--- config.mk ---
export PLATFORM = ihp-sg13g2
export DESIGN_NAME = mux4_rr_sched
export DESIGN_NICKNAME = d
export VERILOG_FILES = /design/src/rtl/mux4_rr_sched_pkg.sv /design/src/rtl/mux4_rr_sched_mux4_1.sv /design/src/rtl/mux4_rr_sched.sv
export SDC_FILE = /design/constraint.sdc
export NUM_CORES = 1
export LEC_CHECK = 0
export BUFFER_PORTS_ARGS = -buffer_cell sg13g2_buf_4
export CAP_MARGIN = 40
export CELL_PAD_IN_SITES_DETAIL_PLACEMENT = 1
export CELL_PAD_IN_SITES_GLOBAL_PLACEMENT = 1
export CORE_AREA = 22 22 85 88
export CTS_CLUSTER_DIAMETER = 30
export DETAILED_ROUTE_END_ITERATION = 10
export DIE_AREA = 0 0 107 110
export GPL_TIMING_DRIVEN = 0
export PLACE_DENSITY = 0.76
export SLEW_MARGIN = 25
export SYNTH_ARGS = -nofsm -noshare
export SYNTH_HDL_FRONTEND = slang
export SYNTH_SLANG_ARGS = --single-unit
--- constraint.sdc ---
create_clock -name clk -period 3.2 [get_ports clk]
set_input_delay 0.32 -clock clk [delete_from_list [all_inputs] [get_ports clk]]
set_output_delay 0.32 -clock clk [all_outputs]
set_load 0.02 [all_outputs]
--- src/rtl/mux4_rr_sched_pkg.sv ---
// mux4_rr_sched_pkg: scheduler state encoding and a reusable round-robin pick function (req, ptr) -> winner index
package mux4_rr_sched_pkg;
  typedef enum logic {IDLE = 1'b0, GRANT = 1'b1} state_t;
  function automatic logic [1:0] rr_pick(input logic [3:0] req, input logic [1:0] ptr);
    logic [1:0] idx;
    rr_pick = ptr;
    for (int k = 3; k >= 0; k--) begin
      idx = ptr + k[1:0];
      if (req[idx]) rr_pick = idx;
    end
  endfunction
endpackage

--- src/rtl/mux4_rr_sched_mux4_1.sv ---
// mux4_rr_sched_mux4_1: DW-wide 4:1 mux built from 1-bit slices; d0..d3 and sel in, y out
module mux4_rr_sched_mux4_1 #(
  parameter int DW = 1
) (
  input  logic [DW-1:0] d0,
  input  logic [DW-1:0] d1,
  input  logic [DW-1:0] d2,
  input  logic [DW-1:0] d3,
  input  logic [1:0]    sel,
  output logic [DW-1:0] y
);
  for (genvar b = 0; b < DW; b++) begin : g_bit
    assign y[b] = sel[1] ? (sel[0] ? d3[b] : d2[b]) : (sel[0] ? d1[b] : d0[b]);
  end
endmodule

--- src/rtl/mux4_rr_sched.sv ---
// mux4_rr_sched: round-robin burst scheduler for a shared 4:1 mux; req/din0..3/out_ready in, gnt/sel/ack/dout/dout_valid/busy out
module mux4_rr_sched
  import mux4_rr_sched_pkg::*;
#(
  parameter int DW        = 1,
  parameter int MAX_BURST = 4
) (
  input  logic          clk,
  input  logic          rst_n,
  input  logic [3:0]    req,
  input  logic [DW-1:0] din0,
  input  logic [DW-1:0] din1,
  input  logic [DW-1:0] din2,
  input  logic [DW-1:0] din3,
  input  logic          out_ready,
  output logic [3:0]    gnt,
  output logic [1:0]    sel,
  output logic [3:0]    ack,
  output logic [DW-1:0] dout,
  output logic          dout_valid,
  output logic          busy
);
  state_t        state_q, state_d;
  logic [1:0]    ptr_q, ptr_d, sel_q, sel_d;
  logic [3:0]    cnt_q, cnt_d, gnt_q, gnt_d;
  logic [DW-1:0] dout_q, dout_d, mux_y;
  logic          dout_valid_q, dout_valid_d, beat, last;
  mux4_rr_sched_mux4_1 #(.DW(DW)) u_mux4_1 (
    .d0(din0), .d1(din1), .d2(din2), .d3(din3), .sel(sel_q), .y(mux_y)
  );
  assign beat = (state_q == GRANT) && req[sel_q] && (!dout_valid_q || out_ready);
  // a dropped request ends the grant without a beat; otherwise the final beat ends it
  assign last = !req[sel_q] || (beat && cnt_q == 4'(MAX_BURST - 1));
  always_comb begin
    state_d      = state_q;
    ptr_d        = ptr_q;
    sel_d        = sel_q;
    gnt_d        = gnt_q;
    cnt_d        = beat ? cnt_q + 4'd1 : cnt_q;
    dout_d       = beat ? mux_y : dout_q;
    dout_valid_d = beat || (dout_valid_q && !out_ready);
    if (state_q == IDLE) begin
      if (|req) begin
        sel_d   = rr_pick(req, ptr_q);
        gnt_d   = 4'b0001 << sel_d;
        cnt_d   = '0;
        state_d = GRANT;
      end
    end else if (last) begin
      state_d = IDLE;
      gnt_d   = '0;
      ptr_d   = sel_q + 2'd1;
    end
  end
  always_ff @(posedge clk or negedge rst_n) begin
    if (!rst_n) begin
      state_q      <= IDLE;
      ptr_q        <= '0;
      cnt_q        <= '0;
      sel_q        <= '0;
      gnt_q        <= '0;
      dout_q       <= '0;
      dout_valid_q <= 1'b0;
    end else begin
      state_q      <= state_d;
      ptr_q        <= ptr_d;
      cnt_q        <= cnt_d;
      sel_q        <= sel_d;
      gnt_q        <= gnt_d;
      dout_q       <= dout_d;
      dout_valid_q <= dout_valid_d;
    end
  end
  assign gnt        = gnt_q;
  assign sel        = sel_q;
  assign ack        = beat ? gnt_q : 4'b0000;
  assign dout       = dout_q;
  assign dout_valid = dout_valid_q;
  assign busy       = state_q == GRANT;
endmodule
--- ihp-sg13g2_excerpts/config.mk ---
# Excerpt of ihp-sg13g2/config.mk
# The design's config.mk overrides what is set with ?=.
export DONT_USE_CELLS += \
sg13g2_lgcp_1 \
sg13g2_sighold \
sg13g2_slgcp_1 \
sg13g2_dfrbp_2
export CORE_MARGIN ?= 17.5
export PLACE_DENSITY ?= 0.65
export MIN_ROUTING_LAYER    ?= Metal2
export MAX_ROUTING_LAYER    ?= Metal5
--- ihp-sg13g2_excerpts/tech.lef ---
# Excerpt of ihp-sg13g2/lef/sg13g2_tech.lef
LAYER Metal1
  TYPE ROUTING ;
  DIRECTION HORIZONTAL ;
  PITCH 0.42 ;
  WIDTH 0.16 ;
END Metal1
LAYER Metal2
  TYPE ROUTING ;
  DIRECTION VERTICAL ;
  PITCH 0.48 ;
  WIDTH 0.20 ;
END Metal2
LAYER Metal3
  TYPE ROUTING ;
  DIRECTION HORIZONTAL ;
  PITCH 0.42 ;
  WIDTH 0.20 ;
END Metal3
LAYER Metal4
  TYPE ROUTING ;
  DIRECTION VERTICAL ;
  PITCH 0.48 ;
  WIDTH 0.20 ;
END Metal4
LAYER Metal5
  TYPE ROUTING ;
  DIRECTION HORIZONTAL ;
  PITCH 0.42 ;
  WIDTH 0.20 ;
END Metal5
# Excerpt of ihp-sg13g2/lef/sg13g2_stdcell.lef
SITE CoreSite
  CLASS CORE ;
  SIZE 0.48 BY 3.78 ;
END CoreSite
--- ihp-sg13g2_excerpts/setRC.tcl ---
# Excerpt of ihp-sg13g2/setRC.tcl
# Resistance in kohm and capacitance in pF, per um of wire. Final timing uses extracted values instead.
set_layer_rc -layer Metal2 -resistance 2.53519E-03 -capacitance 1.69121E-04
set_layer_rc -layer Metal3 -resistance 1.54329E-03 -capacitance 1.82832E-04
set_layer_rc -layer Metal4 -resistance 6.31424E-04 -capacitance 1.66454E-04
set_layer_rc -layer Metal5 -resistance 6.84051E-04 -capacitance 8.57431E-05
set_wire_rc -signal -resistance 2.07259E-03 -capacitance 1.73072E-04
set_wire_rc -clock -resistance 2.48603E-03 -capacitance 1.44812E-04
--- ihp-sg13g2_excerpts/cells.lib ---
/* Excerpt of the cell library that the flow read, with its values unchanged. It holds, for a
   selection of cell families, the type with the most instances after synthesis (run 1). It also
   covers part of the worst setup path after layout (run 1). Delay tables are given for some arcs of
   that path, cut to the rows and columns near its slews and loads. Of an arc's conditions, only
   those that set its delay on the path are kept. Everything else is left out. */
/* ihp-sg13g2/lib/sg13g2_stdcell_typ_1p20V_25C.lib */
library (sg13g2_stdcell_typ_1p20V_25C) {
  delay_model : table_lookup;
  capacitive_load_unit (1,pf);
  leakage_power_unit : "1pW";
  time_unit : "1ns";
  voltage_unit : "1V";
  nom_temperature : 25;
  nom_voltage : 1.2;
  operating_conditions (sg13g2_stdcell_typ_1p20V_25C) {
    process : 1;
    temperature : 25;
    voltage : 1.2;
  }
  lu_table_template (TIMING_DELAY_7x7ds1) {
    variable_1 : input_net_transition;
    variable_2 : total_output_net_capacitance;
  }
  cell (sg13g2_a21o_1) {
    area : 12.7008;
    cell_leakage_power : 158.296;
    pin (X) {
      direction : "output";
      function : "((A1*A2)+B1)";
      max_capacitance : 0.3;
    }
    pin (A1) {
      direction : "input";
      capacitance : 0.00271758;
    }
    pin (A2) {
      direction : "input";
      capacitance : 0.00280734;
    }
    pin (B1) {
      direction : "input";
      capacitance : 0.00263163;
    }
  }
  cell (sg13g2_and2_1) {
    area : 9.072;
    cell_leakage_power : 137.61;
    pin (X) {
      direction : "output";
      function : "(A*B)";
      max_capacitance : 0.3;
      timing () {
        related_pin : "B";
        timing_sense : positive_unate;
        timing_type : combinational;
        cell_fall (TIMING_DELAY_7x7ds1) {
          index_1 ("0.0186, 0.0966");
          index_2 ("0.001, 0.0234");
          values ( \
            "0.0614448, 0.117965", \
            "0.0973659, 0.155017" \
          );
        }
      }
    }
    pin (A) {
      direction : "input";
      capacitance : 0.00254256;
    }
    pin (B) {
      direction : "input";
      capacitance : 0.00253612;
    }
  }
  cell (sg13g2_and2_2) {
    area : 10.8864;
    pin (X) {
      direction : "output";
      function : "(A*B)";
      max_capacitance : 0.6;
      timing () {
        related_pin : "B";
        timing_sense : positive_unate;
        timing_type : combinational;
        cell_fall (TIMING_DELAY_7x7ds1) {
          index_1 ("0.0186, 0.0966, 0.174");
          index_2 ("0.001, 0.0468");
          values ( \
            "0.074497, 0.139171", \
            "0.114146, 0.179688", \
            "0.142229, 0.209803" \
          );
        }
      }
    }
    pin (A) {
      direction : "input";
      capacitance : 0.00253864;
    }
    pin (B) {
      direction : "input";
      capacitance : 0.00255322;
    }
  }
  cell (sg13g2_buf_4) {
    area : 14.5152;
    pin (X) {
      direction : "output";
      function : "A";
      max_capacitance : 1.2;
      timing () {
        related_pin : "A";
        timing_sense : positive_unate;
        timing_type : combinational;
        cell_fall (TIMING_DELAY_7x7ds1) {
          index_1 ("0.0186, 0.0966, 0.174");
          index_2 ("0.001, 0.0936");
          values ( \
            "0.0624446, 0.126646", \
            "0.0998451, 0.165055", \
            "0.124525, 0.191821" \
          );
        }
      }
    }
    pin (A) {
      direction : "input";
      capacitance : 0.00370215;
    }
  }
  cell (sg13g2_buf_8) {
    area : 23.5872;
    pin (X) {
      direction : "output";
      function : "A";
      max_capacitance : 2.4;
      timing () {
        related_pin : "A";
        timing_sense : positive_unate;
        timing_type : combinational;
        cell_fall (TIMING_DELAY_7x7ds1) {
          index_1 ("0.0186, 0.0966");
          index_2 ("0.001, 0.1872");
          values ( \
            "0.0630408, 0.128584", \
            "0.100198, 0.166951" \
          );
        }
      }
    }
    pin (A) {
      direction : "input";
      capacitance : 0.00856578;
    }
  }
  cell (sg13g2_dfrbpq_1) {
    area : 48.9888;
    cell_leakage_power : 510.516;
    pin (Q) {
      direction : "output";
      function : "IQ";
      max_capacitance : 0.3;
      timing () {
        related_pin : "CLK";
        timing_sense : non_unate;
        timing_type : rising_edge;
        cell_rise (TIMING_DELAY_7x7ds1) {
          index_1 ("0.0186, 0.0966, 0.174");
          index_2 ("0.039, 0.0648");
          values ( \
            "0.264872, 0.336742", \
            "0.303134, 0.374646", \
            "0.328671, 0.400172" \
          );
        }
      }
    }
    pin (CLK) {
      direction : "input";
      capacitance : 0.00276968;
    }
    pin (D) {
      direction : "input";
      capacitance : 0.00141962;
    }
    pin (RESET_B) {
      direction : "input";
      capacitance : 0.00508666;
    }
    ff (IQ,IQN) {
      clear : "RESET_B'";
      clocked_on : "CLK";
      next_state : "D";
    }
  }
  cell (sg13g2_mux4_1) {
    area : 38.1024;
    pin (X) {
      direction : "output";
      function : "(A0*(!S0*!S1))+(A1*(S0*!S1))+(A2*(!S0*S1))+(A3*(S0*S1))";
      max_capacitance : 0.3;
      timing () {
        related_pin : "S0";
        timing_sense : negative_unate;
        timing_type : combinational;
        when : "(A2 * !A3 * S1)";
        cell_fall (TIMING_DELAY_7x7ds1) {
          index_1 ("0.174, 0.3294");
          index_2 ("0.001, 0.0234");
          values ( \
            "0.259685, 0.3404", \
            "0.296848, 0.377372" \
          );
        }
      }
    }
    pin (A0) {
      direction : "input";
      capacitance : 0.0027824;
    }
    pin (A1) {
      direction : "input";
      capacitance : 0.00275974;
    }
    pin (A2) {
      direction : "input";
      capacitance : 0.00278105;
    }
    pin (A3) {
      direction : "input";
      capacitance : 0.00284281;
    }
    pin (S0) {
      direction : "input";
      capacitance : 0.00824878;
    }
    pin (S1) {
      direction : "input";
      capacitance : 0.00501805;
    }
  }
  cell (sg13g2_nand3_1) {
    area : 9.072;
    cell_leakage_power : 87.1848;
    pin (Y) {
      direction : "output";
      function : "!(A*B*C)";
      max_capacitance : 0.3;
    }
    pin (A) {
      direction : "input";
      capacitance : 0.00287977;
    }
    pin (B) {
      direction : "input";
      capacitance : 0.00300949;
    }
    pin (C) {
      direction : "input";
      capacitance : 0.00297917;
    }
  }
  cell (sg13g2_o21ai_1) {
    area : 9.072;
    cell_leakage_power : 126.64;
    pin (Y) {
      direction : "output";
      function : "!((A1+A2)*B1)";
      max_capacitance : 0.3;
    }
    pin (A1) {
      direction : "input";
      capacitance : 0.00337155;
    }
    pin (A2) {
      direction : "input";
      capacitance : 0.0033406;
    }
    pin (B1) {
      direction : "input";
      capacitance : 0.00320963;
    }
  }
}
# Word-level counts from Yosys, hierarchy flattened
# Cells that the tools add are included.
# word_totals
regBits	15
output_inout_bits	13
wordCells	65
input_bits	11
# op_classes
eq_ne	2
n_mux	29
n_bitwise	1
order_cmp	5
n_addsub	5
n_reduce_logical	15
shift	1
# op_table
operator	count
$mux W4	7
$lt A2 B3 Y1 const B	5
$mux W2	6
$mux W1	11
$bmux W1 S2	5
$reduce_and A2 Y1	3
$add A2 B1 Y2 const B	2
$add A2 B2 Y2 const B	2
$add A4 B1 Y4 const B	1
$eq A4 B2 Y1 const B	1
$logic_and A1 B1 Y1	4
$reduce_or A4 Y1	1
$shl A1 B2 Y4 const A	1
$logic_not A1 Y1	3
$logic_or A1 B1 Y1	3
$ne A2 B1 Y1 const B	1
$reduce_bool A2 Y1	1
$not A1 Y1	1

# Depth between registers and ports, before layout
# Gate-level depths: netlist (run 1).
# depth
word_depth	12
ltp_mapped	6
mapped_depth_nobuf	5

# Hierarchy
# Synthesis (run 1) repeated with hierarchy kept, for this count alone.
# hier_totals
cells_unflattened	88
hier_area_um2	1505.9
# modules_own_cells
module	area_each_um2	seq_area_each_um2	cells_each	instances
mux4_rr_sched	1467.8	734.8	87	1
mux4_rr_sched_mux4_1	38.1	0.0	1	1

# Least setup slack after synthesis (run 1)
# No wires, ideal clock.
# synth_timing
path_type	register -> output
startpoint	register sel_q[0], in the netlist sel[0]
endpoint	output ack[0]
path_stages_with_launch	6
arrival_time_ns	0.980
n_path_buf	1
path_slack_ns	1.900
path_cell_list	dfrbpq_1 -> mux4_1 -> and2_2 -> and2_2 -> buf_8 -> and2_1
# synth_between
elab_chain_cells	5
# synth_rtl
item	line_no	rtl
start, declared	mux4_rr_sched.sv:24	logic [1:0] ptr_q, ptr_d, sel_q, sel_d;
start signal, assigned	mux4_rr_sched.sv:68	sel_q <= sel_d;
$bmux W1 S2	mux4_rr_sched.sv:31	assign beat = (state_q == GRANT) && req[sel_q] && (!dout_valid_q || out_ready);
$mux W1 (not written as such)	mux4_rr_sched.sv:31	
$logic_and A1 B1 Y1 (2 in a row)	mux4_rr_sched.sv:31	
$mux W4	mux4_rr_sched.sv:76	assign ack = beat ? gnt_q : 4'b0000;
end, declared	mux4_rr_sched.sv:18	output logic [3:0] ack,
# No other way between the ends. The select of a mux whose other input is x is not followed.

# Final worst setup path (run 1)
# layout_timing
startpoint	register sel_q[0], in the netlist sel[0]
endpoint	output ack[2]
# The elaborated chain is that of the path after synthesis.

# The excerpt's cells in the synthesized netlist (run 1)
# synth_cell_usage
cell	count	area_um2
dfrbpq_1	15	734.8
o21ai_1	10	90.7
nand3_1	7	63.5
and2_1	6	54.4
a21o_1	5	63.5
mux4_1	2	76.2
and2_2	2	21.8
buf_8	1	23.6
types not in the excerpt (18)	39	379.2
all cells	87	1507.7

# Worst setup path after layout (run 1), arc by arc
# With extracted wires. A load is pins plus wire; the timer also models wire resistance, so a delay can differ from the table's value at that load.
# layout_path_start
path_type	register -> output
launch_clock_arrival_ns	0.1838
# layout_arcs
cell	arc	edge_in_out	wire_delay_in_ns	input_slew_ns	fanout	load_pF	arc_delay_ns
dfrbpq_1	CLK -> Q	rise -> rise	0.0000	0.0487	6	0.0487	0.3064
mux4_1	S0 -> X	rise -> fall	0.0003	0.2018	3	0.0137	0.3119
and2_2	B -> X	fall -> fall	0.0002	0.0727	5	0.0196	0.1283
and2_2	B -> X	fall -> fall	0.0002	0.0450	1	0.0090	0.0993
buf_8	A -> X	fall -> fall	0.0000	0.0299	6	0.0266	0.0774
and2_1	B -> X	fall -> fall	0.0005	0.0253	1	0.0048	0.0741
buf_4	A -> X	fall -> fall	0.0000	0.0256	1	0.0234	0.0812
# layout_capture
arrival_time_ns	1.2638
t_required_ns	2.8800
path_slack_ns	1.6162

==> results of run 1 <==
[report_power, final]
part / switching, µW / total (µW) / internal [µW]
clock network: 45.3 / 77.3 / 31.9
logic: 151 / 326 / 175
registers: 53.2 / 413 / 360
[cell usage after synthesis, drive strengths merged]
library cell / count / share of area (%)
nand2: 7 / 3.4
a221oi: 1 / 0.96
a21oi: 1 / 0.60
dfrbpq: 15 / 49
buf: 3 / 2.8
o21ai: 10 / 6.0
nor4: 1 / 0.72
mux4: 2 / 5.1
nand3: 7 / 4.2
a22oi: 1 / 0.72
nand3b: 1 / 0.84
xnor2: 2 / 1.9
nor2: 5 / 2.4
mux2: 2 / 2.4
nand4: 2 / 1.4
inv: 2 / 0.72
a21o: 5 / 4.2
and2: 8 / 5.1
nor3: 2 / 1.2
nand2b: 4 / 2.8
or2: 2 / 1.2
and3: 1 / 0.84
nor2b: 3 / 1.8
[routing by layer]
layer | global-route usage, % | vias up
Metal1 | - | 385
Metal2 | 11.2 | 334
Metal3 | 6.18 | 0
Metal4 | 0 | 0
Metal5 | 0 | -
[logic make-up after synthesis]
kind of cell	count (synthesis)	share of synthesized area, %
simple gates	43	25.9
compound gates	18	12.5
flops	15	48.7
buf+inv	5	3.49
mux	4	7.46
xor+xnor	2	1.93
[state kept, by name (all words and copies together) (netlist names)]
signal,cells
busy,1
cnt_q,4
dout,1
dout_valid,1
gnt,4
ptr_q,2
sel,2
[cells in the final DEF (no fill, tap or decap), types with 2 or more instances in the layout]
| master | synthesis | final |
|---|---|---|
| a21o_1 | 5 | 5 |
| mux4_1 | 2 | 2 |
| mux2_1 | 2 | 2 |
| buf_2 | 2 | 7 |
| nor3_1 | 2 | 2 |
| inv_1 | 2 | 3 |
| nand2b_1 | 3 | 3 |
| buf_4 | 0 | 23 |
| or2_1 | 2 | 2 |
| dfrbpq_1 | 15 | 15 |
| nand2_1 | 7 | 7 |
| nor2_1 | 5 | 5 |
| and2_1 | 6 | 6 |
| o21ai_1 | 10 | 10 |
| and2_2 | 2 | 2 |
| nand4_1 | 2 | 2 |
| xnor2_1 | 2 | 2 |
| buf_1 | 0 | 3 |
| nand3_1 | 7 | 7 |
| nor2b_1 | 3 | 3 |
[critical path, delay by kind of cell (launching register included)]
family | cells | cell delay (ns)
buffers and inverters | 2 | 0.16
DFF | 1 | 0.31
muxes | 1 | 0.31
and+or+nand+nor | 3 | 0.30
[through the flow]
step / hold slack, ns / util (%)
floorplan: 0.270 / -
global placement: 0.290 / 45.6
detailed placement: 0.288 / 46.1
CTS: 0.303 / 47.4
global route: 0.318 / 47.4
finish: 0.299 / 47.4
[worst paths after layout]
path	from	end	slack (ns)	cells past startpoint
worst max-delay path	sel[0]	ack[2]	1.62	6
worst min register to register	cnt_q[3]	cnt_q[3]	0.30	1
worst min-delay path	cnt_q[3]	cnt_q[3]	0.30	1
min in group asynchronous	rst_n	sel[1]	0.56	2
max in group asynchronous	rst_n	gnt[1]	2.34	3
worst max register to register	sel[0]	cnt_q[0]	2.02	6
[cell type report]
| type | instances | area, µm² |
|---|---|---|
| fillers | 287 | 2130 |
| plain buffers | 3 | 41.7 |
| repair buffers | 26 | 356 |
| inverters | 2 | 10.9 |
| clock inverters | 1 | 5.44 |
| clock buffers | 5 | 45.4 |
| multi-input cells | 67 | 720 |
| flip-flops and latches | 15 | 735 |
==> results.py, run 1 <==
metrics = {
    "finish": {
        "drive_above_1_share_pct": 28.6,
        "diodes": 0,
        "fin_cells": 119,
        "synthToLayoutAreaGrowth_pct": 27.0,
        "fin_area_um2": 1910,
        "nNetsFinal": 131,
    },
    "routing": {
        "num_vias": 719,
        "drc": 0,
        "routed-wl-metal4_um": 0,
        "routed_wl_mm": 3.29,
        "top_layer_used": "Metal3",
        "drtIter0Drc": 52,
        "final_antenna_net_count": 0,
        "wl_metal2_mm": 1.96,
        "dr.pass1.iters": 3,
        "wl_per_cell_um": 27.6,
        "vias_per_cell": 6.04,
        "route.metal3.wl_mm": 1.33,
    },
    "synthesis": {
        "syn_nets": 98,
        "syn_inst": 87,
        "ys_types": 26,
        "yosys_warnings": 1,
        "synth_seq_area_share_pct": 48.7,
        "ys_seq_elements": 15,
        "synth_area_per_cell_um2": 17.3,
        "netlist_area_um2": 1510,
    },
    "critical_path": {
        "endpoint_kind": "primary output",
        "path_max_fanout": 6,
        "cp_slowest_stage_delay_ns": 0.31,
        "critPathMostFrequentCell": "and2_2",
        "crit_type": "reg2out",
        "cp_cell_sequence": "mux4_1, and2_2, and2_2, buf_8, and2_1, buf_4",
        "worst_ep_arrival_time_ns": 1.26,
        "slowest_stage": "dfrbpq_1",
        "start_kind": "register",
        "cp.required_ns": 2.88,
    },
    "clock_tree": {
        "clk_pin_slew_ns": 0.05,
        "root_buffer": "buf_2",
        "postCtsHoldBufs": 0,
        "ctsResizeCount": 0,
        "insertion_delay_ns": 0.19,
        "cts_setup_buffers": 0,
        "clock_sinks": 15,
        "cts_buffers": 5,
        "cts_tree": "built",
        "cts_max_level": 2,
        "cts_buffer_depth": 2,
    },
    "pwr": {
        "leakage_uw": 0.132,
        "p_per_area_nw_per_um2": 426,
        "power_uw": 816,
        "peakVddDrop_v": 0.00430,
    },
    "timing": {
        "fanout_violations": 0,
        "slew_headroom_pct": 90.5,
        "rsz0062_at_grt": "false",
        "fin_tns_setup_ns": 0,
        "min_period_ns": 1.58,
        "finalSetupViolations": 0,
        "finClkSkew_ns": 0.00634,
        "drv_slew": 0,
        "setup_slack_ns": 1.62,
        "tightest_slew_ns": 0.237,
        "hold_viol_final": 0,
        "post-route-period-util_pct": 49.5,
        "max_freq_mhz": 631,
    },
    "die": {
        "row_count": 17,
        "die_h_um": 110,
        "io_pins": 24,
        "die_x_um": 107,
        "taps": 0,
        "dieArea_um2": 11800,
        "core_um2": 4040,
        "initial_utilization_pct": 37.3,
    },
    "placed_design": {
        "gp_congestion": 0.492,
        "place_hpwl_mm": 2.66,
        "placed_cell_area_um2": 1860,
        "dp.cells": 113,
        "port_buffers": 23,
        "dp_slack_ns": 1.76,
    },
    "global_routing": {
        "overflow": 0,
        "grt_usage_pct": 4.21,
        "grt_pass1_vias": 787,
        "antenna_found_initial": 0,
        "grt_max_degree": 9,
        "grt_pass1_wl_mm": 5.08,
    },
    "min_path": {
        "worstHoldPathType": "reg2reg",
    },
    "status": {
        "outcome": "complete, no violations",
    },
    "run": {
        "drv_cap": 0,
    },
}
(Power assumes the default switching activity.)
==> run 2: changes to the inputs <==
--- a/config.mk
+++ b/config.mk
@@ -9,10 +9,10 @@
 export CAP_MARGIN = 40
 export CELL_PAD_IN_SITES_DETAIL_PLACEMENT = 1
 export CELL_PAD_IN_SITES_GLOBAL_PLACEMENT = 1
-export CORE_AREA = 22 22 85 88
+export CORE_MARGIN = 22
+export CORE_UTILIZATION = 37
 export CTS_CLUSTER_DIAMETER = 30
 export DETAILED_ROUTE_END_ITERATION = 10
-export DIE_AREA = 0 0 107 110
 export GPL_TIMING_DRIVEN = 0
 export PLACE_DENSITY = 0.76
 export SLEW_MARGIN = 25
==> constraint.sdc (replaced) <==
create_clock -name clk -period 1.35 [get_ports clk]
set_input_delay 0.135 -clock clk [delete_from_list [all_inputs] [get_ports clk]]
set_output_delay 0.135 -clock clk [all_outputs]
set_load 0.02 [all_outputs]
==> results.py, run 2 (synthesis results as in run 1) <==
metrics = {
    "status": {
        "outcome": "complete, no violations",
    },
    "critical_path": {
        "cp.required_ns": 1.22,
        "critical_path_buf_inv_count": 2,
        "endpoint_kind": "primary output",
        "path_max_fanout": 6,
        "crit_type": "reg2out",
        "slowest_stage": "mux4_1",
        "cp_slowest_stage_delay_ns": 0.22,
        "worst_ep_arrival_time_ns": 1.11,
        "reg2regPathDepth": 6,
        "cp_cell_sequence": "mux4_1, and2_2, and2_2, buf_8, and2_1, buf_4",
        "critPathMostFrequentCell": "and2_2",
        "crit_cells": 6,
        "critPathTopFamily": "simple AND/OR/NAND/NOR gates",
        "start_kind": "register",
    },
    "placed_design": {
        "gp_congestion": 0.520,
        "dp.cells": 113,
        "place_hpwl_mm": 2.73,
        "port_buffers": 23,
        "dp_slack_ns": 0.167,
    },
    "global_routing": {
        "grt_pass1_wl_mm": 5.16,
        "overflow": 0,
        "grt_pass1_vias": 768,
        "antenna_found_initial": 0,
        "grt_max_degree": 9,
        "grt_usage_pct": 4.39,
    },
    "finish": {
        "fin_cells": 122,
        "fillCellCount": 263,
        "diodes": 0,
        "mostFrequentLayoutCells": "buf_4 (23), dfrbpq_1 (13), o21ai_1 (10)",
        "synthToLayoutAreaGrowth_pct": 28.6,
        "nNetsFinal": 134,
        "final_common_cell": "buf_4",
        "drive_above_1_share_pct": 29.5,
        "fin_util_pct": 50.6,
    },
    "timing": {
        "drv_slew": 0,
        "hold_viol_final": 0,
        "tightest_slew_ns": 0.249,
        "min_period_ns": 1.25,
        "post-route-period-util_pct": 92.4,
        "max_freq_mhz": 802,
        "finalSetupViolations": 0,
        "slew_headroom_pct": 90.1,
        "setup_slack_ns": 0.103,
        "finClkSkew_ns": 0.00612,
        "fin_tns_setup_ns": 0,
        "rsz0062_at_grt": "false",
        "fanout_violations": 0,
    },
    "routing": {
        "num_vias": 746,
        "vias_per_cell": 6.11,
        "routed-wl-metal4_um": 136,
        "drtIter0Drc": 45,
        "route.metal3.wl_mm": 1.31,
        "routed_wl_mm": 3.44,
        "drc": 0,
        "wl_metal2_mm": 1.97,
        "final_antenna_net_count": 0,
        "wl_per_cell_um": 28.2,
        "dr.pass1.iters": 4,
    },
    "clock_tree": {
        "cts_buffers": 5,
        "clock_sinks": 15,
        "postCtsHoldBufs": 0,
        "cts_max_level": 2,
        "cts_buffer_depth": 2,
        "clk_pin_slew_ns": 0.05,
        "root_buffer": "buf_2",
        "cts_tree": "built",
        "insertion_delay_ns": 0.19,
    },
    "die": {
        "taps": 0,
        "core_um2": 3830,
        "initial_utilization_pct": 39.3,
        "io_pins": 24,
        "die_x_um": 108,
        "row_count": 16,
        "die_h_um": 108,
        "dieArea_um2": 11600,
    },
    "pwr": {
        "p_per_area_nw_per_um2": 1010,
        "peakVddDrop_v": 0.00604,
        "leakage_uw": 0.119,
    },
    "min_path": {
        "worstHoldPathType": "in2reg",
        "holdPathStages": 3,
    },
    "run": {
        "drv_cap": 0,
    },
}
==> run 2: what timing repair did <==
item | in CTS | in global routing
resized for setup | 1 | 1
setup buffers | 0 | 3
endpoints found under the setup margin | 4 | 4
==> run 2: per-layer routing <==
layer,track usage (%),part of all wire (%),vias to the layer above
Metal5,0,0.61,-
Metal2,11.9,57,332
Metal1,-,-,390
Metal4,0.174,4.0,3
Metal3,6.25,38,21
==> run 2: power by group <==
group,total [µW],internal (µW),switching (µW)
clock network,184,75.5,109
logic,806,427,379
registers,972,858,114
total,1960,1360,601
==> run 2: cell type report <==
class / instances / area [µm²] / share of cell area (%)
Inverter: 2 / 10.9 / 0.561
Multi-Input combinational cell: 67 / 720 / 37.1
Timing Repair Buffer: 29 / 377 / 19.5
Buffer: 3 / 41.7 / 2.15
Clock inverter: 1 / 5.44 / 0.281
Clock buffer: 5 / 45.4 / 2.34
Sequential cell: 15 / 738 / 38.1
==> run 2: final timing paths <==
kind	startpoint	end	slack (ns)
hold reg to reg	gnt[1]	gnt[1]	0.31
setup / recovery	sel[0]	ack[3]	0.10
max in group asynchronous	rst_n	busy	0.93
hold / removal	out_ready	dout_valid	0.18
setup reg to reg	sel[0]	cnt_q[3]	0.28
min in group asynchronous	rst_n	gnt[1]	0.36
==> run 2: worst reg2reg max path, stage delays in order, from the launching register on <==
cell and delay (ns):
dfrbpq_2 0.21, mux4_1 0.22, and2_2 0.12, buf_1 0.10, nand4_1 0.16, nand3_1 0.09
o21ai_1 0.06
==> run 2: through the flow <==
stage	hold slack [ns]	area [µm²]	power, µW
2_1_floorplan	0.232	1510	1460
3_3_place_gp	0.291	1840	1740
3_5_place_dp	0.294	1860	1780
4_1_cts	0.179	1920	1960
5_1_grt	0.171	1940	2090
6_report	0.181	1940	1960
